This design was run with a modified .lib file in place of the original IHP SG13G2 PDK's. Gate delays, capacitances and power were changed (see the excerpt below), so these are not the results of the original IHP SG13G2. The PDK's .lef, .gds and wire RC files are unchanged.

<file path="config.mk">
export PLATFORM = ihp-sg13g2
export DESIGN_NAME = dmem_access_unit_flat
export DESIGN_NICKNAME = d
export VERILOG_FILES = /design/src/rtl/dcache_if.sv /design/src/rtl/dmem_access_unit.sv /design/src/flat_wrapper.sv
export SDC_FILE = /design/constraint.sdc
export NUM_CORES = 1
export LEC_CHECK = 0
export BUFFER_PORTS_ARGS = -buffer_cell sg13g2_buf_2
export CAP_MARGIN = 20
export CORE_UTILIZATION = 30
export CTS_CLUSTER_DIAMETER = 80
export CTS_CLUSTER_SIZE = 7
export DETAILED_ROUTE_END_ITERATION = 16
export LIB_FILES = /design/modified/sg13g2_stdcell_typ_1p20V_25C.lib
export PLACE_DENSITY_LB_ADDON = 0.08
export SYNTH_ARGS = -nofsm -noshare
export SYNTH_HDL_FRONTEND = slang
export SYNTH_SLANG_ARGS = --single-unit
export TNS_END_PERCENT = 50
</file>
<file path="constraint.sdc">
create_clock -name clk -period 1.93 [get_ports clk]
set_input_delay 0.193 -clock clk [delete_from_list [all_inputs] [get_ports clk]]
set_output_delay 0.193 -clock clk [all_outputs]
set_load 0.02 [all_outputs]
</file>
<file path="src/rtl/dcache_if.sv">
// Data-cache request/response bus between the MEM-stage access unit and the D-cache.
interface dcache_if;
  logic        dcache_read;
  logic        dcache_write;
  logic [31:0] dcache_address;
  logic [31:0] dcache_wdata;
  logic [3:0]  dcache_byte_enable;
  logic        dcache_resp;
  logic [31:0] dcache_rdata;

  modport master (
    output dcache_read, dcache_write, dcache_address, dcache_wdata, dcache_byte_enable,
    input  dcache_resp, dcache_rdata
  );

  modport slave (
    input  dcache_read, dcache_write, dcache_address, dcache_wdata, dcache_byte_enable,
    output dcache_resp, dcache_rdata
  );
endinterface

</file>
<file path="src/rtl/dmem_access_unit.sv">
// MEM-stage load/store sequencer: IDLE -> ACCESS -> DONE, with byte-lane steering and load extension.
// Optional misaligned-access trap is enabled by defining DMEM_MISALIGN_TRAP_EN.
module dmem_access_unit (
  input  logic        clk,
  input  logic        reset,
  input  logic        i_req_valid,
  input  logic        i_mem_read,
  input  logic        i_mem_write,
  input  logic [2:0]  i_funct3,
  input  logic [31:0] i_addr,
  input  logic [31:0] i_wdata,
  output logic [31:0] o_rdata_out,
  output logic        o_stall,
  output logic        o_misalign,
  dcache_if.master    dcache
);

  typedef enum logic [1:0] {IDLE, ACCESS, DONE} state_t;

  state_t      r_state;
  logic        r_rd, r_wr;
  logic [31:0] r_addr, r_wdata, r_rdata;
  logic [3:0]  r_be;
  logic [2:0]  r_funct3;
  logic [1:0]  r_off;
  logic        w_mem_op, w_aligned, w_start;

  // 0 = byte, 1 = half, 2 = word (reserved encodings fall through to word)
  function automatic logic [1:0] access_size(input logic [2:0] f3);
    case (f3)
      3'b000, 3'b100: access_size = 2'd0;
      3'b001, 3'b101: access_size = 2'd1;
      default:        access_size = 2'd2;
    endcase
  endfunction

  function automatic logic [3:0] byte_enables(input logic [2:0] f3, input logic [1:0] off);
    case (access_size(f3))
      2'd0:    byte_enables = 4'b0001 << off;
      2'd1:    byte_enables = 4'b0011 << off;
      default: byte_enables = 4'b1111;
    endcase
  endfunction

  function automatic logic [31:0] store_lanes(input logic [2:0] f3, input logic [31:0] wd);
    case (access_size(f3))
      2'd0:    store_lanes = {4{wd[7:0]}};
      2'd1:    store_lanes = {2{wd[15:0]}};
      default: store_lanes = wd;
    endcase
  endfunction

  function automatic logic [31:0] load_extend(input logic [2:0] f3, input logic [1:0] off,
                                              input logic [31:0] rd);
    logic [31:0]        sh_b, sh_h;
    logic signed [7:0]  b;
    logic signed [15:0] h;
    sh_b = rd >> {off, 3'b000};
    sh_h = rd >> {off[1], 4'b0000};
    b    = sh_b[7:0];
    h    = sh_h[15:0];
    case (f3)
      3'b000:  load_extend = {{24{b[7]}}, b};
      3'b001:  load_extend = {{16{h[15]}}, h};
      3'b100:  load_extend = {24'd0, b};
      3'b101:  load_extend = {16'd0, h};
      default: load_extend = rd;
    endcase
  endfunction

  assign w_mem_op = i_req_valid && (i_mem_read || i_mem_write);

`ifdef DMEM_MISALIGN_TRAP_EN
  always_comb begin
    case (access_size(i_funct3))
      2'd0:    w_aligned = 1'b1;
      2'd1:    w_aligned = !i_addr[0];
      default: w_aligned = (i_addr[1:0] == 2'b00);
    endcase
  end
  // Trap is reported combinationally so the pipeline can redirect without stalling
  assign o_misalign = !reset && (r_state == IDLE) && w_mem_op && !w_aligned;
`else
  assign w_aligned  = 1'b1;
  assign o_misalign = 1'b0;
`endif

  assign w_start = w_mem_op && w_aligned;
  assign o_stall = ((r_state == IDLE) && w_start) || (r_state == ACCESS);

  always_ff @(posedge clk) begin
    if (reset) begin
      r_state <= IDLE;
      r_rd    <= 1'b0;
      r_wr    <= 1'b0;
      r_rdata <= 32'd0;
    end else begin
      case (r_state)
        IDLE: begin
          if (w_start) begin
            r_state <= ACCESS;
            r_rd    <= i_mem_read;
            r_wr    <= i_mem_write;
          end
        end
        ACCESS: begin
          if (dcache.dcache_resp) begin
            r_state <= DONE;
            r_rd    <= 1'b0;
            r_wr    <= 1'b0;
            if (r_rd) r_rdata <= load_extend(r_funct3, r_off, dcache.dcache_rdata);
          end
        end
        DONE:    r_state <= IDLE;
        default: r_state <= IDLE;
      endcase
    end
  end

  // Request payload is captured once and held stable for the whole access
  always_ff @(posedge clk) begin
    if ((r_state == IDLE) && w_start) begin
      r_addr   <= {i_addr[31:2], 2'b00};
      r_off    <= i_addr[1:0];
      r_funct3 <= i_funct3;
      r_be     <= byte_enables(i_funct3, i_addr[1:0]);
      r_wdata  <= store_lanes(i_funct3, i_wdata);
    end
  end

  assign dcache.dcache_read        = r_rd;
  assign dcache.dcache_write       = r_wr;
  assign dcache.dcache_address     = r_addr;
  assign dcache.dcache_wdata       = r_wdata;
  assign dcache.dcache_byte_enable = r_be;
  assign o_rdata_out               = r_rdata;

endmodule

</file>
<file path="src/flat_wrapper.sv">
// flat-port wrapper written by rule: the top's interface ports become plain ports
module dmem_access_unit_flat 
  (clk, reset, i_req_valid, i_mem_read, i_mem_write, i_funct3, i_addr, i_wdata, o_rdata_out, o_stall, o_misalign, dcache_dcache_read, dcache_dcache_write, dcache_dcache_address, dcache_dcache_wdata, dcache_dcache_byte_enable, dcache_dcache_resp, dcache_dcache_rdata);
  dcache_if dcache_i ();
  input  logic clk;
  input  logic reset;
  input  logic i_req_valid;
  input  logic i_mem_read;
  input  logic i_mem_write;
  input  logic [2:0] i_funct3;
  input  logic [31:0] i_addr;
  input  logic [31:0] i_wdata;
  output logic [31:0] o_rdata_out;
  output logic o_stall;
  output logic o_misalign;
  output wire logic [$bits(dcache_i.dcache_read)-1:0] dcache_dcache_read;
  output wire logic [$bits(dcache_i.dcache_write)-1:0] dcache_dcache_write;
  output wire logic [$bits(dcache_i.dcache_address)-1:0] dcache_dcache_address;
  output wire logic [$bits(dcache_i.dcache_wdata)-1:0] dcache_dcache_wdata;
  output wire logic [$bits(dcache_i.dcache_byte_enable)-1:0] dcache_dcache_byte_enable;
  input wire logic [$bits(dcache_i.dcache_resp)-1:0] dcache_dcache_resp;
  input wire logic [$bits(dcache_i.dcache_rdata)-1:0] dcache_dcache_rdata;
  assign dcache_dcache_read = dcache_i.dcache_read;
  assign dcache_dcache_write = dcache_i.dcache_write;
  assign dcache_dcache_address = dcache_i.dcache_address;
  assign dcache_dcache_wdata = dcache_i.dcache_wdata;
  assign dcache_dcache_byte_enable = dcache_i.dcache_byte_enable;
  assign dcache_i.dcache_resp = dcache_dcache_resp;
  assign dcache_i.dcache_rdata = dcache_dcache_rdata;
  dmem_access_unit u_core (.clk(clk), .reset(reset), .i_req_valid(i_req_valid), .i_mem_read(i_mem_read), .i_mem_write(i_mem_write), .i_funct3(i_funct3), .i_addr(i_addr), .i_wdata(i_wdata), .o_rdata_out(o_rdata_out), .o_stall(o_stall), .o_misalign(o_misalign), .dcache(dcache_i));
endmodule
</file>
<file path="ihp-sg13g2_excerpts/config.mk">
# From ihp-sg13g2/config.mk (excerpt)
# The design's config.mk overrides what is set with ?=.
export DONT_USE_CELLS += \
sg13g2_lgcp_1 \
sg13g2_sighold \
sg13g2_slgcp_1 \
sg13g2_dfrbp_2
export IO_PLACER_V ?= Metal2
export IO_PLACER_H ?= Metal3
export MIN_ROUTING_LAYER    ?= Metal2
export MAX_ROUTING_LAYER    ?= Metal5
</file>
<file path="ihp-sg13g2_excerpts/tech.lef">
# From ihp-sg13g2/lef/sg13g2_tech.lef (excerpt)
LAYER Metal1
  TYPE ROUTING ;
  DIRECTION HORIZONTAL ;
  PITCH 0.42 ;
  WIDTH 0.16 ;
END Metal1
LAYER Metal2
  TYPE ROUTING ;
  DIRECTION VERTICAL ;
  PITCH 0.48 ;
  WIDTH 0.20 ;
END Metal2
LAYER Metal3
  TYPE ROUTING ;
  DIRECTION HORIZONTAL ;
  PITCH 0.42 ;
  WIDTH 0.20 ;
END Metal3
LAYER Metal4
  TYPE ROUTING ;
  DIRECTION VERTICAL ;
  PITCH 0.48 ;
  WIDTH 0.20 ;
END Metal4
LAYER Metal5
  TYPE ROUTING ;
  DIRECTION HORIZONTAL ;
  PITCH 0.42 ;
  WIDTH 0.20 ;
END Metal5
# From ihp-sg13g2/lef/sg13g2_stdcell.lef (excerpt)
SITE CoreSite
  CLASS CORE ;
  SIZE 0.48 BY 3.78 ;
END CoreSite
</file>
<file path="ihp-sg13g2_excerpts/setRC.tcl">
# From ihp-sg13g2/setRC.tcl (excerpt)
# Resistance in kohm and capacitance in pF, per um of wire. Final timing uses extracted values instead.
set_layer_rc -layer Metal2 -resistance 2.53519E-03 -capacitance 1.69121E-04
set_layer_rc -layer Metal3 -resistance 1.54329E-03 -capacitance 1.82832E-04
set_layer_rc -layer Metal4 -resistance 6.31424E-04 -capacitance 1.66454E-04
set_layer_rc -layer Metal5 -resistance 6.84051E-04 -capacitance 8.57431E-05
set_wire_rc -signal -resistance 2.07259E-03 -capacitance 1.73072E-04
set_wire_rc -clock -resistance 2.48603E-03 -capacitance 1.44812E-04
</file>
<file path="ihp-sg13g2_excerpts/modified/cells.lib">
/* Modified .lib (not the original IHP SG13G2 values) */
/* Excerpt of the modified library that the flow read. Cells: for some kinds of gate, the type with
   the most instances after synthesis of run 1. Some cells of the worst setup path after layout of
   run 1 are included. Delay tables are given for some arcs of that path, cut to the rows and
   columns near its slews and loads. Where several tables fit an arc's edges, the slowest sets its
   delay; tables that set no delay on this path are left out. The other tables are samples, cut to
   their first index points. Everything else is left out. */
/* /design/modified/sg13g2_stdcell_typ_1p20V_25C.lib (modified) */
library (sg13g2_stdcell_typ_1p20V_25C) {
  delay_model : table_lookup;
  capacitive_load_unit (1,pf);
  leakage_power_unit : "1pW";
  time_unit : "1ns";
  voltage_unit : "1V";
  nom_voltage : 1.2;
  power_lut_template (POWER_7x7ds1) {
    variable_1 : input_transition_time;
    variable_2 : total_output_net_capacitance;
  }
  lu_table_template (TIMING_DELAY_7x7ds1) {
    variable_1 : input_net_transition;
    variable_2 : total_output_net_capacitance;
  }
  power_lut_template (passive_POWER_7x1ds1) {
    variable_1 : input_transition_time;
  }
  cell (sg13g2_a21oi_1) {
    area : 9.072;
    cell_leakage_power : 73.2653;
    pin (Y) {
      direction : "output";
      function : "!((A1*A2)+B1)";
      timing () {
        related_pin : "A1";
        timing_sense : negative_unate;
        timing_type : combinational;
        cell_rise (TIMING_DELAY_7x7ds1) {
          index_1 ("0.0186, 0.0966, 0.174");
          index_2 ("0.001, 0.0234");
          values ( \
            "0.0722417, 0.275203", \
            "0.111878, 0.325189", \
            "0.133574, 0.367216" \
          );
        }
      }
      internal_power () {
        related_pin : "B1";
        rise_power (POWER_7x7ds1) {
          index_1 ("0.0186, 0.0966, 0.174");
          index_2 ("0.001, 0.0234, 0.039");
          values ( \
            "0.00324103, 0.00388768, 0.00382803", \
            "0.00315512, 0.00352801, 0.00359743", \
            "0.00337768, 0.00341738, 0.00350338" \
          );
        }
      }
    }
    pin (A1) {
      direction : "input";
      capacitance : 0.00385782;
    }
    pin (A2) {
      direction : "input";
      capacitance : 0.00390335;
    }
    pin (B1) {
      direction : "input";
      capacitance : 0.00368421;
    }
  }
  cell (sg13g2_and2_1) {
    area : 9.072;
    cell_leakage_power : 148.619;
    pin (X) {
      direction : "output";
      function : "(A*B)";
      timing () {
        related_pin : "A";
        timing_sense : positive_unate;
        timing_type : combinational;
        cell_rise (TIMING_DELAY_7x7ds1) {
          index_1 ("0.0186, 0.0966");
          index_2 ("0.001, 0.0234, 0.039");
          values ( \
            "0.0994462, 0.202623, 0.268178", \
            "0.147731, 0.252368, 0.317808" \
          );
        }
      }
    }
    pin (A) {
      direction : "input";
      capacitance : 0.00256799;
    }
    pin (B) {
      direction : "input";
      capacitance : 0.00256148;
    }
  }
  cell (sg13g2_buf_1) {
    area : 7.2576;
    cell_leakage_power : 110.317;
    pin (X) {
      direction : "output";
      function : "A";
    }
    pin (A) {
      direction : "input";
      capacitance : 0.00258026;
    }
  }
  cell (sg13g2_buf_4) {
    area : 14.5152;
    pin (X) {
      direction : "output";
      function : "A";
      timing () {
        related_pin : "A";
        timing_sense : positive_unate;
        timing_type : combinational;
        cell_rise (TIMING_DELAY_7x7ds1) {
          index_1 ("0.0186, 0.0966");
          index_2 ("0.001, 0.0936");
          values ( \
            "0.0921215, 0.190414", \
            "0.146331, 0.24616" \
          );
        }
      }
    }
    pin (A) {
      direction : "input";
      capacitance : 0.00422045;
    }
  }
  cell (sg13g2_buf_8) {
    area : 23.5872;
    pin (X) {
      direction : "output";
      function : "A";
      timing () {
        related_pin : "A";
        timing_sense : positive_unate;
        timing_type : combinational;
        cell_rise (TIMING_DELAY_7x7ds1) {
          index_1 ("0.0186, 0.0966, 0.174, 0.3294");
          index_2 ("0.001, 0.1872, 0.312");
          values ( \
            "0.0726315, 0.167324, 0.224351", \
            "0.121782, 0.218004, 0.274837", \
            "0.153759, 0.252533, 0.309244", \
            "0.199997, 0.304573, 0.360825" \
          );
        }
      }
    }
    pin (A) {
      direction : "input";
      capacitance : 0.00976499;
    }
  }
  cell (sg13g2_dfrbpq_1) {
    area : 48.9888;
    cell_leakage_power : 459.464;
    pin (Q) {
      direction : "output";
      function : "IQ";
      timing () {
        related_pin : "CLK";
        timing_sense : non_unate;
        timing_type : rising_edge;
        cell_fall (TIMING_DELAY_7x7ds1) {
          index_1 ("0.0186, 0.0966, 0.174");
          index_2 ("0.001, 0.0234");
          values ( \
            "0.279256, 0.378504", \
            "0.347328, 0.446804", \
            "0.39309, 0.492514" \
          );
        }
      }
    }
    pin (CLK) {
      direction : "input";
      capacitance : 0.00293586;
      internal_power () {
        rise_power (passive_POWER_7x1ds1) {
          index_1 ("0.0186, 0.0966, 0.174");
          values ( \
            "0.0167911, 0.016204, 0.0162441" \
          );
        }
      }
    }
    pin (D) {
      direction : "input";
      capacitance : 0.0015048;
    }
    pin (RESET_B) {
      direction : "input";
      capacitance : 0.00539186;
    }
    ff (IQ,IQN) {
      clear : "RESET_B'";
      clocked_on : "CLK";
      next_state : "D";
    }
  }
  cell (sg13g2_inv_1) {
    area : 5.4432;
    cell_leakage_power : 79.384;
    pin (Y) {
      direction : "output";
      function : "!(A)";
      timing () {
        related_pin : "A";
        timing_sense : negative_unate;
        timing_type : combinational;
        cell_rise (TIMING_DELAY_7x7ds1) {
          index_1 ("0.0186, 0.0966, 0.174");
          index_2 ("0.001, 0.0234");
          values ( \
            "0.0267341, 0.110366", \
            "0.0517834, 0.165593", \
            "0.0642971, 0.209339" \
          );
        }
      }
    }
    pin (A) {
      direction : "input";
      capacitance : 0.00309685;
    }
  }
  cell (sg13g2_mux2_1) {
    area : 18.144;
    cell_leakage_power : 261.119;
    pin (X) {
      direction : "output";
      function : "(!S*A0)+(S*A1)";
      timing () {
        related_pin : "S";
        timing_sense : negative_unate;
        timing_type : combinational;
        when : "(A0 * !A1)";
        cell_fall (TIMING_DELAY_7x7ds1) {
          index_1 ("0.0966, 0.174, 0.3294");
          index_2 ("0.001, 0.0234");
          values ( \
            "0.311306, 0.430775", \
            "0.349811, 0.469067", \
            "0.405045, 0.524471" \
          );
        }
      }
      internal_power () {
        related_pin : "S";
        rise_power (POWER_7x7ds1) {
          index_1 ("0.0186, 0.0966, 0.174");
          index_2 ("0.001, 0.0234");
          values ( \
            "0.0138875, 0.0144698", \
            "0.0137477, 0.0143005", \
            "0.0137, 0.0141444" \
          );
        }
      }
    }
    pin (A0) {
      direction : "input";
      capacitance : 0.00305861;
    }
    pin (A1) {
      direction : "input";
      capacitance : 0.00317307;
    }
    pin (S) {
      direction : "input";
      capacitance : 0.00555534;
    }
  }
  cell (sg13g2_nand2_1) {
    area : 7.2576;
    cell_leakage_power : 51.1847;
    pin (Y) {
      direction : "output";
      function : "!(A*B)";
      timing () {
        related_pin : "A";
        timing_sense : negative_unate;
        timing_type : combinational;
        cell_rise (TIMING_DELAY_7x7ds1) {
          index_1 ("0.0186, 0.0966");
          index_2 ("0.001, 0.0234, 0.039");
          values ( \
            "0.0243083, 0.0929405, 0.139203", \
            "0.046765, 0.138579, 0.186491" \
          );
        }
      }
    }
    pin (A) {
      direction : "input";
      capacitance : 0.00354969;
    }
    pin (B) {
      direction : "input";
      capacitance : 0.00366309;
    }
  }
  cell (sg13g2_nor2b_1) {
    area : 9.072;
    cell_leakage_power : 105.509;
    pin (Y) {
      direction : "output";
      function : "!(A+!B_N)";
    }
    pin (A) {
      direction : "input";
      capacitance : 0.0032743;
    }
    pin (B_N) {
      direction : "input";
      capacitance : 0.00253784;
    }
  }
  cell (sg13g2_nor3_1) {
    area : 9.072;
    pin (Y) {
      direction : "output";
      function : "!(A+B+C)";
      timing () {
        related_pin : "A";
        timing_sense : negative_unate;
        timing_type : combinational;
        cell_rise (TIMING_DELAY_7x7ds1) {
          index_1 ("0.0186, 0.0966, 0.174");
          index_2 ("0.001, 0.0234");
          values ( \
            "0.128968, 0.463011", \
            "0.171931, 0.509013", \
            "0.198023, 0.545467" \
          );
        }
      }
    }
    pin (A) {
      direction : "input";
      capacitance : 0.0033723;
    }
    pin (B) {
      direction : "input";
      capacitance : 0.00338493;
    }
    pin (C) {
      direction : "input";
      capacitance : 0.00324661;
    }
  }
  cell (sg13g2_o21ai_1) {
    area : 9.072;
    cell_leakage_power : 163.366;
    pin (Y) {
      direction : "output";
      function : "!((A1+A2)*B1)";
      timing () {
        related_pin : "A1";
        timing_sense : negative_unate;
        timing_type : combinational;
        cell_rise (TIMING_DELAY_7x7ds1) {
          index_1 ("0.0186, 0.0966");
          index_2 ("0.001, 0.0234, 0.039");
          values ( \
            "0.0688467, 0.230336, 0.340914", \
            "0.0982087, 0.263713, 0.374582" \
          );
        }
      }
    }
    pin (A1) {
      direction : "input";
      capacitance : 0.00418072;
    }
    pin (A2) {
      direction : "input";
      capacitance : 0.00414234;
    }
    pin (B1) {
      direction : "input";
      capacitance : 0.00397994;
    }
  }
  cell (sg13g2_or2_1) {
    area : 9.072;
    cell_leakage_power : 120.64;
    pin (X) {
      direction : "output";
      function : "(A+B)";
      timing () {
        related_pin : "A";
        timing_sense : positive_unate;
        timing_type : combinational;
        cell_rise (TIMING_DELAY_7x7ds1) {
          index_1 ("0.0186, 0.0966");
          index_2 ("0.001, 0.0234");
          values ( \
            "0.0755314, 0.163937", \
            "0.125331, 0.214438" \
          );
        }
      }
    }
    pin (A) {
      direction : "input";
      capacitance : 0.00269094;
    }
    pin (B) {
      direction : "input";
      capacitance : 0.00250386;
    }
  }
  cell (sg13g2_tiehi) {
    area : 7.2576;
    cell_leakage_power : 43.5496;
    pin (L_HI) {
      direction : "output";
      function : "1";
    }
  }
}
</file>
Results with the modified .lib:
-- Yosys cells after proc, flatten, opt, wreduce, memory -nomap -nowiden
Index checks and enable logic that the tools add are counted.
- logic and storage cells: 50
- bits in registers: 107
- output and inout bits: 104
- muxes and demuxes: 13
- equality and inequality tests: 10
- shift-type cells: 4
- reductions and logical operators: 14
- operator list (kind ; number):
    $pmux W32 S4 ; 1
    $pmux W32 S2 ; 1
    $shr A32 B5 Y16 ; 1
    $shr A32 B5 Y8 ; 1
    $eq A3 B3 Y1 const B ; 4
    $pmux W2 S2 ; 2
    $pmux W4 S2 ; 1
    $eq A3 B1 Y1 const B ; 2
    $logic_not A3 Y1 ; 2
    $mux W2 ; 3
    $reduce_and A3 Y1 ; 2
    $eq A2 B1 Y1 const B ; 2
    $logic_not A2 Y1 ; 2
    $pmux W1 S2 ; 2
    $reduce_or A2 Y1 ; 2
    $shl A1 B2 Y4 const A ; 1
    $shl A2 B2 Y4 const A ; 1
    $mux W1 ; 3
    $logic_and A1 B1 Y1 ; 2
    $logic_or A1 B1 Y1 ; 2
    $ne A2 B1 Y1 const B ; 1
    $ne A2 B2 Y1 const B ; 1
    $reduce_and A2 Y1 ; 1
    $reduce_bool A2 Y1 ; 1

-- Longest topological paths before layout
Gate-level depths: netlist of run 1.
- word-level depth: 6
- depth in mapped cells: 7
- depth with buffers taken out: 4

-- Worst setup path after synthesis of run 1
OpenSTA, ideal clock, no wires.
- kind: register -> register
- start point: register u_core.r_off[1]
- end point: register u_core.r_rdata[22], in the netlist u_core.o_rdata_out[22]
- data required time: 1.689 ns
- arrival: 1.389 ns
- period minus slack after synthesis: 1.630 ns
- setup slack: 0.300 ns
- stages on the path, launching flop included: 8
- library setup time: 0.241 ns
- cells stage by stage: dfrbpq_1 buf_8 mux2_1 and3_1 o21ai_1 buf_4 buf_8 a21oi_1
- longest elaborated chain between the ends: 2
- elaborated cells between the ends (all ways): 3
- those cells by class: 2 x shift; 1 x mux
- RTL lines (item ; RTL line ; text):
    start: declaration ; dmem_access_unit.sv:25 ; logic [1:0] r_off;
    start signal: assignment ; dmem_access_unit.sv:124 ; r_off <= i_addr[1:0];
    $shr A32 B5 Y16 / $shr A32 B5 Y8 (equally long branches) ; dmem_access_unit.sv:59, dmem_access_unit.sv:58 ;
    $pmux W32 S4 * ; dmem_access_unit.sv:62 ; case (f3)
    end signal: assignment ; dmem_access_unit.sv:111 ; if (r_rd) r_rdata <= load_extend(r_funct3, r_off, dcache.dcache_rdata);
    end: declaration ; dmem_access_unit.sv:22 ; logic [31:0] r_addr, r_wdata, r_rdata;
Mark *: on every way between the ends. The rest lies on a longest branch, timed or not.
A chain may end at the register's enable or synchronous reset.

-- Final worst setup path of run 1
- start point: register u_core.r_state[0]
- end point: register u_core.r_wdata[29], in the netlist u_core.dcache.dcache_wdata[29]
- longest elaborated chain between the ends: 2
- RTL lines (item ; RTL line ; text):
    start: declaration ; dmem_access_unit.sv:20 ; state_t r_state;
    start signal: assignment ; dmem_access_unit.sv:93 ; r_state <= IDLE;
    start signal: assignment ; dmem_access_unit.sv:101 ; r_state <= ACCESS;
    start signal: assignment ; dmem_access_unit.sv:108 ; r_state <= DONE;
    $logic_not A2 Y1 ; dmem_access_unit.sv:122 ; if ((r_state == IDLE) && w_start) begin
    $logic_and A1 B1 Y1 ; dmem_access_unit.sv:122 ;
    end signal: assignment ; dmem_access_unit.sv:127 ; r_wdata <= store_lanes(i_funct3, i_wdata);
    end: declaration ; dmem_access_unit.sv:22 ;
Every way passes these cells.

-- Cells and area after synthesis of run 1, for the excerpt's cell types
- instances and area (library cell ; number ; area (um^2)):
    dfrbpq_1 ; 107 ; 5241.8
    a21oi_1 ; 88 ; 798.3
    o21ai_1 ; 75 ; 680.4
    mux2_1 ; 51 ; 925.3
    nor2b_1 ; 26 ; 235.9
    buf_1 ; 18 ; 130.6
    inv_1 ; 18 ; 98.0
    nand2_1 ; 14 ; 101.6
    buf_4 ; 10 ; 145.2
    buf_8 ; 3 ; 70.8
    and2_1 ; 3 ; 27.2
    nor3_1 ; 2 ; 18.1
    or2_1 ; 2 ; 18.1
    tiehi ; 1 ; 7.3
    other types (12) ; 81 ; 781.7
    all cells ; 499 ; 9280.4

-- Slew, load and delay along the final worst setup path of run 1
Extracted parasitics: loads include the wires, and delays are computed at the effective capacitance, not at the whole load.
- kind: register -> register
- launch clock arrival: 0.4248 ns
- arc by arc (library cell ; timing arc ; edges ; input wire delay (ns) ; slew at the input (ns) ; output load (pF) ; arc delay (ns) ; output arrival (ns)):
    dfrbpq_1 ; CLK->Q ; rise->fall ; 0.0000 ; 0.0434 ; 0.0170 ; 0.3716 ; 0.7964
    nor3_1 ; A->Y ; fall->rise ; 0.0001 ; 0.1084 ; 0.0107 ; 0.3229 ; 1.1194
    buf_8 ; A->X ; rise->rise ; 0.0001 ; 0.3013 ; 0.0621 ; 0.2250 ; 1.3445
    buf_8 ; A->X ; rise->rise ; 0.0010 ; 0.0688 ; 0.0536 ; 0.1305 ; 1.4760
    buf_4 ; A->X ; rise->rise ; 0.0018 ; 0.0525 ; 0.0610 ; 0.1793 ; 1.6571
    mux2_1 ; S->X ; rise->fall ; 0.0005 ; 0.0985 ; 0.0047 ; 0.3321 ; 1.9897
- arrival: 1.9897 ns
- data required time: 2.1304 ns
- setup slack: 0.1407 ns

Results with the modified .lib:
==> flow_summary.json, run 1 <==
{
  "path_class": "reg2reg",
  "postSynthAreaPerCell_um2": 18.6,
  "status": "finished with violations",
  "synthCells": 499,
  "antenna_cells": 0,
  "cp.required_ps": 2130,
  "grt_pass1_wl_mm": 35.8,
  "synth_area_um2": 9280,
  "final_cell_mix": "buf_2, tiehi, dfrbpq_1",
  "synth_cell_types": 26,
  "min_period_ps": 1790,
  "fmax_mhz": 559,
  "slew_headroom_pct": 78.8,
  "cp_max_fo": 8,
  "grt_overflow": 0,
  "slew_violations": 0,
  "holdWs_ps": 34.9,
  "wl_metal4_um": 329,
  "area_growth_pct": 39.9,
  "grt_max_degree": 17,
  "yosys_warnings": 1,
  "final-setup-viol-count": 0,
  "fp.coreArea_um2": 30500,
  "crit_path_end_kind": "register",
  "power.leakage_uw": 0.908,
  "hpwl_mm": 20.2,
  "htreeDepth": 4,
  "fin_nets": 964,
  "wl_mm": 24.3,
  "grt_use_total_pct": 7.26,
  "drv_fanout": 1,
  "cts.sinks": 107,
  "start_util_pct": 30.5,
  "finalHoldViolCount": 0,
  "firstDrtPassIters": 4,
  "timing.final.ws_setup_ps": 141,
  "die_w_um": 211,
  "io_pins": 209,
  "antenna_found_initial": 0,
  "clk_path_buf_depth": 2,
  "grt_pass1_vias": 5067,
  "vias": 4496,
  "drive_above_1_share_pct": 28.9,
  "place_ws_ps": 19.1,
  "rows": 46,
  "tightestPinTransition_ps": 531,
  "tap_cells": 0,
  "cts_buffers": 17,
  "violations": "max-fanout violations",
  "period_share_pct": 92.7,
  "path_clk_slew_ps": 40,
  "place.gp.congestion": 0.554,
  "maxCapViolCount": 0,
  "via_per_inst": 5.22,
  "drc_errors": 0,
  "wl_per_cell_um": 28.2,
  "drtAntennaViolNets": 0,
  "clock_latency_ps": 430,
  "startpoint_type": "register",
  "metal3_length_mm": 11.4,
  "crit_arrival_ps": 1990,
  "wl_metal2_mm": 12.5,
  "top_layer": "Metal4",
  "cts_root_buf": "buf_8",
  "ir_drop_v": 0.0161,
  "fin_worst_skew_ps": 2.88,
  "drt_iter0_drc": 147,
  "hold_class": "in2reg",
  "io_buffers": 205,
  "synth_seq_cells": 107,
  "final_common_cell": "buf_2",
  "die_y_um": 211,
  "power_density_nw_per_um2": 764,
  "dieArea_um2": 44500,
  "yosysSeqAreaShare_pct": 56.5,
  "cts_tree": "done"
}
## Yosys cell counts, drive strengths merged
cell type | instances | area share, %
inv | 18 | 1.1
o21ai | 75 | 7.3
nor3 | 3 | 0.37
tiehi | 1 | 0.078
nand3b | 3 | 0.41
tielo | 1 | 0.078
dfrbpq | 107 | 56
a21oi | 88 | 8.6
nor2b | 26 | 2.5
nand3 | 8 | 0.78
a221oi | 8 | 1.3
and2 | 3 | 0.29
or2 | 2 | 0.20
nor2 | 26 | 2.2
nand4 | 1 | 0.12
nand2b | 10 | 0.98
mux2 | 51 | 10
a22oi | 8 | 0.94
nand2 | 14 | 1.1
and3 | 2 | 0.27
buf | 44 | 5.0
## logic make-up (layout without fill, tap and decap cells)
| family | count (synthesis) | after routing | share of synthesized area (%) |
|---|---|---|---|
| AOI/OAI and AO/OA | 179 | 179 | 18.1 |
| DFF | 107 | 107 | 56.5 |
| and+or+nand+nor | 98 | 98 | 9.21 |
| buffers and inverters | 62 | 317 | 6.06 |
| muxes | 51 | 51 | 9.97 |
| other | 2 | 110 | 0.156 |
## power breakdown
group	internal [uW]	switching, uW	total (uW)
clock network	2550	703	3250
logic	847	612	1460
registers	5090	123	5210
total	8480	1440	9920
## final cells by class
| type | count | area, um^2 |
|---|---|---|
| flip-flops and latches | 107 | 5240 |
| multi-input cells | 328 | 3470 |
| fillers | 1917 | 17500 |
| clock inverters | 5 | 27.2 |
| clock buffers | 17 | 749 |
| repair buffers | 277 | 2600 |
| inverters | 18 | 99.8 |
| tie cells | 110 | 798 |
## final timing paths
| path | start | end | slack [ps] | cells past startpoint |
|---|---|---|---|---|
| setup / recovery | u_core.r_state[0] | u_core.dcache.dcache_wdata[29] | 140 | 5 |
| hold / removal | reset | u_core.dcache.dcache_read | 30 | 2 |
| setup reg to reg | u_core.r_state[0] | u_core.dcache.dcache_wdata[29] | 140 | 5 |
| hold reg to reg | u_core.dcache.dcache_byte_enable[1] | u_core.dcache.dcache_byte_enable[1] | 510 | 2 |
## what timing repair did
| action | 4_1_cts | 5_1_grt |
|---|---|---|
| endpoints found under the hold margin | 8 | 0 |
| gates resized for setup | 0 | 8 |
| setup endpoints to repair | 0 | 35 |
| setup buffers | 0 | 2 |
| hold buffers | 8 | 0 |
## per-stage QoR
step           TNS [ps]  utilization [%]  power (uW)  instance area [um^2]  std cells
6_report              0             42.6        9920                 13000        862
5_1_grt           -5.87             42.6       10200                 13000        862
4_1_cts               0             42.5        9990                 13000        860
3_5_place_dp          0             39.5        6710                 12000        830
3_3_place_gp          0             39.5        6700                 12000        830
2_1_floorplan         0                -        6040                 10100        607
## sequential cells by signal (all words and copies together), names as in the netlist
name / flops
u_core.dcache.dcache_byte_enable: 4
u_core.dcache.dcache_address: 30
u_core.r_state: 2
u_core.o_rdata_out: 32
u_core.dcache.dcache_write: 1
u_core.dcache.dcache_wdata: 32
u_core.r_off: 2
u_core.r_funct3: 3
u_core.dcache.dcache_read: 1
## worst max-delay path: stages, from the launching register on
cell and delay, ps:
dfrbpq_1 370, nor3_1 320, buf_8 220, buf_8 130, buf_4 180, mux2_1 330
## metal layers
layer   vias up  global-route usage [%]
Metal1     2442                       -
Metal2     2012                    17.1
Metal3       42                    12.3
Metal4        0                  0.0697
Metal5        -                       0
(Power assumes the default switching activity.)
==> run 2: changes to the inputs <==
--- a/config.mk
+++ b/config.mk
@@ -12,6 +12,7 @@
 export CTS_CLUSTER_SIZE = 7
 export DETAILED_ROUTE_END_ITERATION = 16
 export LIB_FILES = /design/modified/sg13g2_stdcell_typ_1p20V_25C.lib
+export MAX_ROUTING_LAYER = Metal4
 export PLACE_DENSITY_LB_ADDON = 0.08
 export SYNTH_ARGS = -nofsm -noshare
 export SYNTH_HDL_FRONTEND = slang
Results with the modified .lib:
==> flow_summary.json, run 2 (synthesis results as in run 1) <==
{
  "io_buffers": 205,
  "grt_pass1_vias": 5093,
  "path_clk_slew_ps": 40,
  "wl_mm": 24.3,
  "slew_violations": 0,
  "die_w_um": 211,
  "antenna_found_initial": 0,
  "hpwl_mm": 20.2,
  "reg2reg_depth": 5,
  "clk_path_buf_depth": 2,
  "whs_path_depth": 2,
  "hold_class": "in2reg",
  "power_density_nw_per_um2": 764,
  "finalHoldViolCount": 0,
  "io_pins": 209,
  "fin_nets": 964,
  "status": "finished with violations",
  "drv_fanout": 1,
  "rows": 46,
  "holdWs_ps": 34.3,
  "start_util_pct": 30.5,
  "clock_latency_ps": 430,
  "final-setup-viol-count": 0,
  "tightestPinTransition_ps": 520,
  "ir_drop_v": 0.0161,
  "violations": "max-fanout violations",
  "drc_errors": 0,
  "drtAntennaViolNets": 0,
  "cp.required_ps": 2120,
  "wl_per_cell_um": 28.2,
  "dieArea_um2": 44500,
  "cts_tree": "done",
  "fin_worst_skew_ps": 2.74,
  "cts_buffers": 17,
  "fp.coreArea_um2": 30500,
  "rsz0062_at_grt": "yes",
  "vias": 4519,
  "drt_iter0_drc": 149,
  "period_share_pct": 93.8,
  "drive_above_1_share_pct": 29.2,
  "cts.sinks": 107,
  "place.gp.congestion": 0.692,
  "tap_cells": 0,
  "die_y_um": 211,
  "grt_use_total_pct": 10.1,
  "grt_pass1_wl_mm": 35.8,
  "maxCapViolCount": 0,
  "firstDrtPassIters": 4,
  "slew_headroom_pct": 79.3,
  "final_common_cell": "buf_2",
  "grt_max_degree": 17,
  "final_cell_mix": "buf_2, tiehi, dfrbpq_1",
  "crit_path_end_kind": "register",
  "via_per_inst": 5.24,
  "place_ws_ps": 19.1,
  "antenna_cells": 0,
  "startpoint_type": "register",
  "power.leakage_uw": 0.909,
  "min_period_ps": 1810,
  "area_growth_pct": 40.1,
  "cts_root_buf": "buf_8",
  "power_uw": 9930,
  "fmax_mhz": 552,
  "grt_overflow": 0,
  "htreeDepth": 4,
  "path_class": "reg2reg",
  "timing.final.ws_setup_ps": 119,
  "cp_max_fo": 8,
  "crit_arrival_ps": 2000,
  "fin_util_pct": 42.7
}
run 2: changes by cell type in the layout (fill, tap and decap cells not counted):
cell	previous run	this run
a21oi_1	88	85
a21oi_2	0	3
run 2: layout make-up:
class                   count  area (um^2)
inverters                  18         99.8
tie cells                 110          798
flip-flops and latches    107         5240
repair buffers            277         2600
clock buffers              17          749
fillers                  1912        17500
multi-input cells         328         3480
clock inverters             5         27.2
run 2: repair_timing:
action	CTS	global route
resized for setup	0	11
setup endpoints to repair	0	35
endpoints found under the hold margin	8	0
setup buffers	0	2
hold buffers	8	0
run 2: final timing paths:
path,startpoint,to,slack [ps]
min,reset,u_core.dcache.dcache_read,30
max,u_core.r_off[1],u_core.o_rdata_out[26],120
max reg2reg,u_core.r_off[1],u_core.o_rdata_out[26],120
min reg2reg,u_core.dcache.dcache_byte_enable[1],u_core.dcache.dcache_byte_enable[1],510
run 2: metal layers:
metal   share of wire [%]  global-route usage (%)  vias up  wire (um)
Metal1                  -                       -     2439          -
Metal2                 52                    17.2     2039      12600
Metal3                 47                    12.3       41      11500
Metal4               0.79                  0.0697        0        192
Metal5                  0                       -        -          0
run 2: metrics by stage:
step	instance area, um^2	cells	setup TNS (ps)
after floorplan	10100	607	0
after global placement	12000	830	0
after detailed placement	12000	830	0
after CTS	13000	860	0
after global routing	13000	862	-20.4
final	13000	862	0
run 2: power breakdown:
| group | switching (uW) | internal (uW) |
|---|---|---|
| sequential | 124 | 5090 |
| clock | 704 | 2550 |
| combinational | 614 | 847 |
run 2: critical path, stage by stage, from the launching register on:
cell,delay (ps)
dfrbpq_2,390
mux2_1,350
and3_1,190
o21ai_1,240
buf_4,270
a21oi_1,130
==> run 3: changes to the inputs <==
==> constraint.sdc (replaced) <==
create_clock -name clk -period 1.9 [get_ports clk]
set_input_delay 0.19 -clock clk [delete_from_list [all_inputs] [get_ports clk]]
set_output_delay 0.19 -clock clk [all_outputs]
set_load 0.02 [all_outputs]
Results with the modified .lib:
==> flow_summary.json, run 3 (synthesis results as in run 1) <==
{
  "crit_arrival_ps": 1970,
  "place_ws_ps": -96.1,
  "fin_util_pct": 42.8,
  "dieArea_um2": 44500,
  "crit_family": "multiplexers",
  "antenna_found_initial": 0,
  "final-setup-viol-count": 0,
  "drtAntennaViolNets": 0,
  "worst-path-buf-inv": 1,
  "fin_worst_skew_ps": 3.84,
  "whs_path_depth": 2,
  "fmax_mhz": 562,
  "finalHoldViolCount": 0,
  "die_w_um": 211,
  "grt_pass1_vias": 5032,
  "cts_root_buf": "buf_8",
  "critPathLaunch": "u_core.r_off[1]",
  "grt_use_total_pct": 10.1,
  "cts_buffers": 17,
  "rsz0062_at_grt": "no",
  "cp.required_ps": 2090,
  "metal3_length_mm": 11.4,
  "clock_latency_ps": 430,
  "maxCapViolCount": 0,
  "firstDrtPassIters": 4,
  "clk_path_buf_depth": 2,
  "slowest_stage": "mux2_1",
  "min_period_ps": 1780,
  "rows": 46,
  "wl_metal4_um": 208,
  "cp_cell_sequence": "mux2_1 > and3_1 > o21ai_1 > buf_4 > a21oi_1",
  "r2r-end": "u_core.o_rdata_out[27]",
  "via_per_inst": 5.27,
  "startpoint_type": "register",
  "path_class": "reg2reg",
  "fill_cells": 1917,
  "slew_violations": 0,
  "reg2reg_from": "u_core.r_off[1]",
  "power_uw": 10100,
  "timing.final.ws_setup_ps": 119,
  "power.leakage_uw": 0.906,
  "fin_area_um2": 13000,
  "reg2reg_depth": 5,
  "ir_drop_v": 0.0109,
  "io_buffers": 205,
  "wl_metal2_mm": 12.8,
  "final_cell_mix": "buf_2, tiehi, dfrbpq_1",
  "wl_mm": 24.4,
  "power_density_nw_per_um2": 774,
  "grt_max_degree": 17,
  "place_area_um2": 12100,
  "grt_overflow": 0,
  "wl_per_cell_um": 28.1,
  "area_growth_pct": 40.6,
  "hpwl_mm": 20.3,
  "drive_above_1_share_pct": 29.4,
  "grt_pass1_wl_mm": 36.0,
  "drt_iter0_drc": 145,
  "slew_headroom_pct": 79.8,
  "holdCritStartpoint": "reset",
  "period_share_pct": 93.7,
  "worst_path_largest_cell_delay_ps": 410,
  "min_to": "u_core.dcache.dcache_read",
  "status": "finished with violations",
  "cts_tree": "done",
  "start_util_pct": 30.5,
  "final_common_cell": "buf_2",
  "violations": "max-fanout violations",
  "antenna_cells": 0,
  "fin_nets": 970,
  "fp.coreArea_um2": 30500,
  "tap_cells": 0,
  "hold_class": "in2reg",
  "io_pins": 209,
  "place.gp.congestion": 0.712,
  "htreeDepth": 4,
  "vias": 4575,
  "cts.sinks": 107,
  "die_y_um": 211,
  "path_clk_slew_ps": 40,
  "cp_max_fo": 8,
  "tightestPinTransition_ps": 506,
  "crit_path_end_kind": "register",
  "drc_errors": 0,
  "r2r_slack_ps": 120,
  "drv_fanout": 1
}
[run 3: cell types whose count changed in the layout (fill, tap and decap cells not counted)]
| cell | change |
|---|---|
| and2_1 | +1 |
| and2_2 | -1 |
| nor3_2 | +1 |
| and3_1 | +1 |
| buf_2 | +4 |
| a21oi_1 | +1 |
| buf_1 | +2 |
| and3_2 | -1 |
| a21oi_2 | -1 |
| dfrbpq_1 | -1 |
| buf_8 | -1 |
| nor3_1 | -1 |
| dfrbpq_2 | +1 |
| buf_4 | +1 |
[run 3: cell type report]
class	instances	area [um^2]	area share [%]
Timing Repair Buffer	283	2640	20.3
Tie cell	110	798	6.12
Multi-Input combinational cell	328	3480	26.7
Clock inverter	5	27.2	0.209
Sequential cell	107	5250	40.2
Inverter	18	99.8	0.765
Clock buffer	17	749	5.74
[run 3: routing by layer]
layer | global-route usage [%] | part of all wire [%] | vias up
Metal3 | 12.2 | 47 | 47
Metal1 | - | - | 2455
Metal4 | 0 | 0.85 | 0
Metal5 | - | 0 | -
Metal2 | 17.5 | 52 | 2073
[run 3: what timing repair did]
| item | in CTS | in global routing |
|---|---|---|
| resized for setup | 1 | 13 |
| setup buffers | 0 | 2 |
| pin swaps | 0 | 3 |
| endpoints found under the hold margin | 8 | 0 |
| hold buffers | 8 | 0 |
| endpoints found under the setup margin | 5 | 79 |
[run 3: worst register-to-register path, stage by stage (launching register included)]
cell      delay, ps
dfrbpq_2        400
mux2_1          410
and3_1          190
o21ai_1         180
buf_4           240
a21oi_1         120
[run 3: worst max-delay path by stage]
stage | to | slack (ps) | cells after the start
CTS | u_core.dcache.dcache_wdata[4] | 7 | 6
detailed placement | u_core.dcache.dcache_wdata[4] | -100 | 8
floorplan | u_core.o_rdata_out[22] | 270 | 7
global placement | u_core.dcache.dcache_address[11] | 80 | 6
finish | u_core.o_rdata_out[27] | 120 | 5
global route | u_core.o_rdata_out[22] | 0.9 | 6
[run 3: where the power goes]
part,total [uW],internal [uW],switching [uW]
clock network,3310,2590,714
registers,5300,5170,126
logic,1490,863,629
total,10100,8620,1470
[run 3: metrics by stage]
stage                     hold WS (ps)  std cells  TNS [ps]
after floorplan                    325        607         0
after global placement             423        835         0
after detailed placement           424        836      -260
after CTS                         8.23        866         0
after global routing              6.23        868         0
final                             36.0        868         0
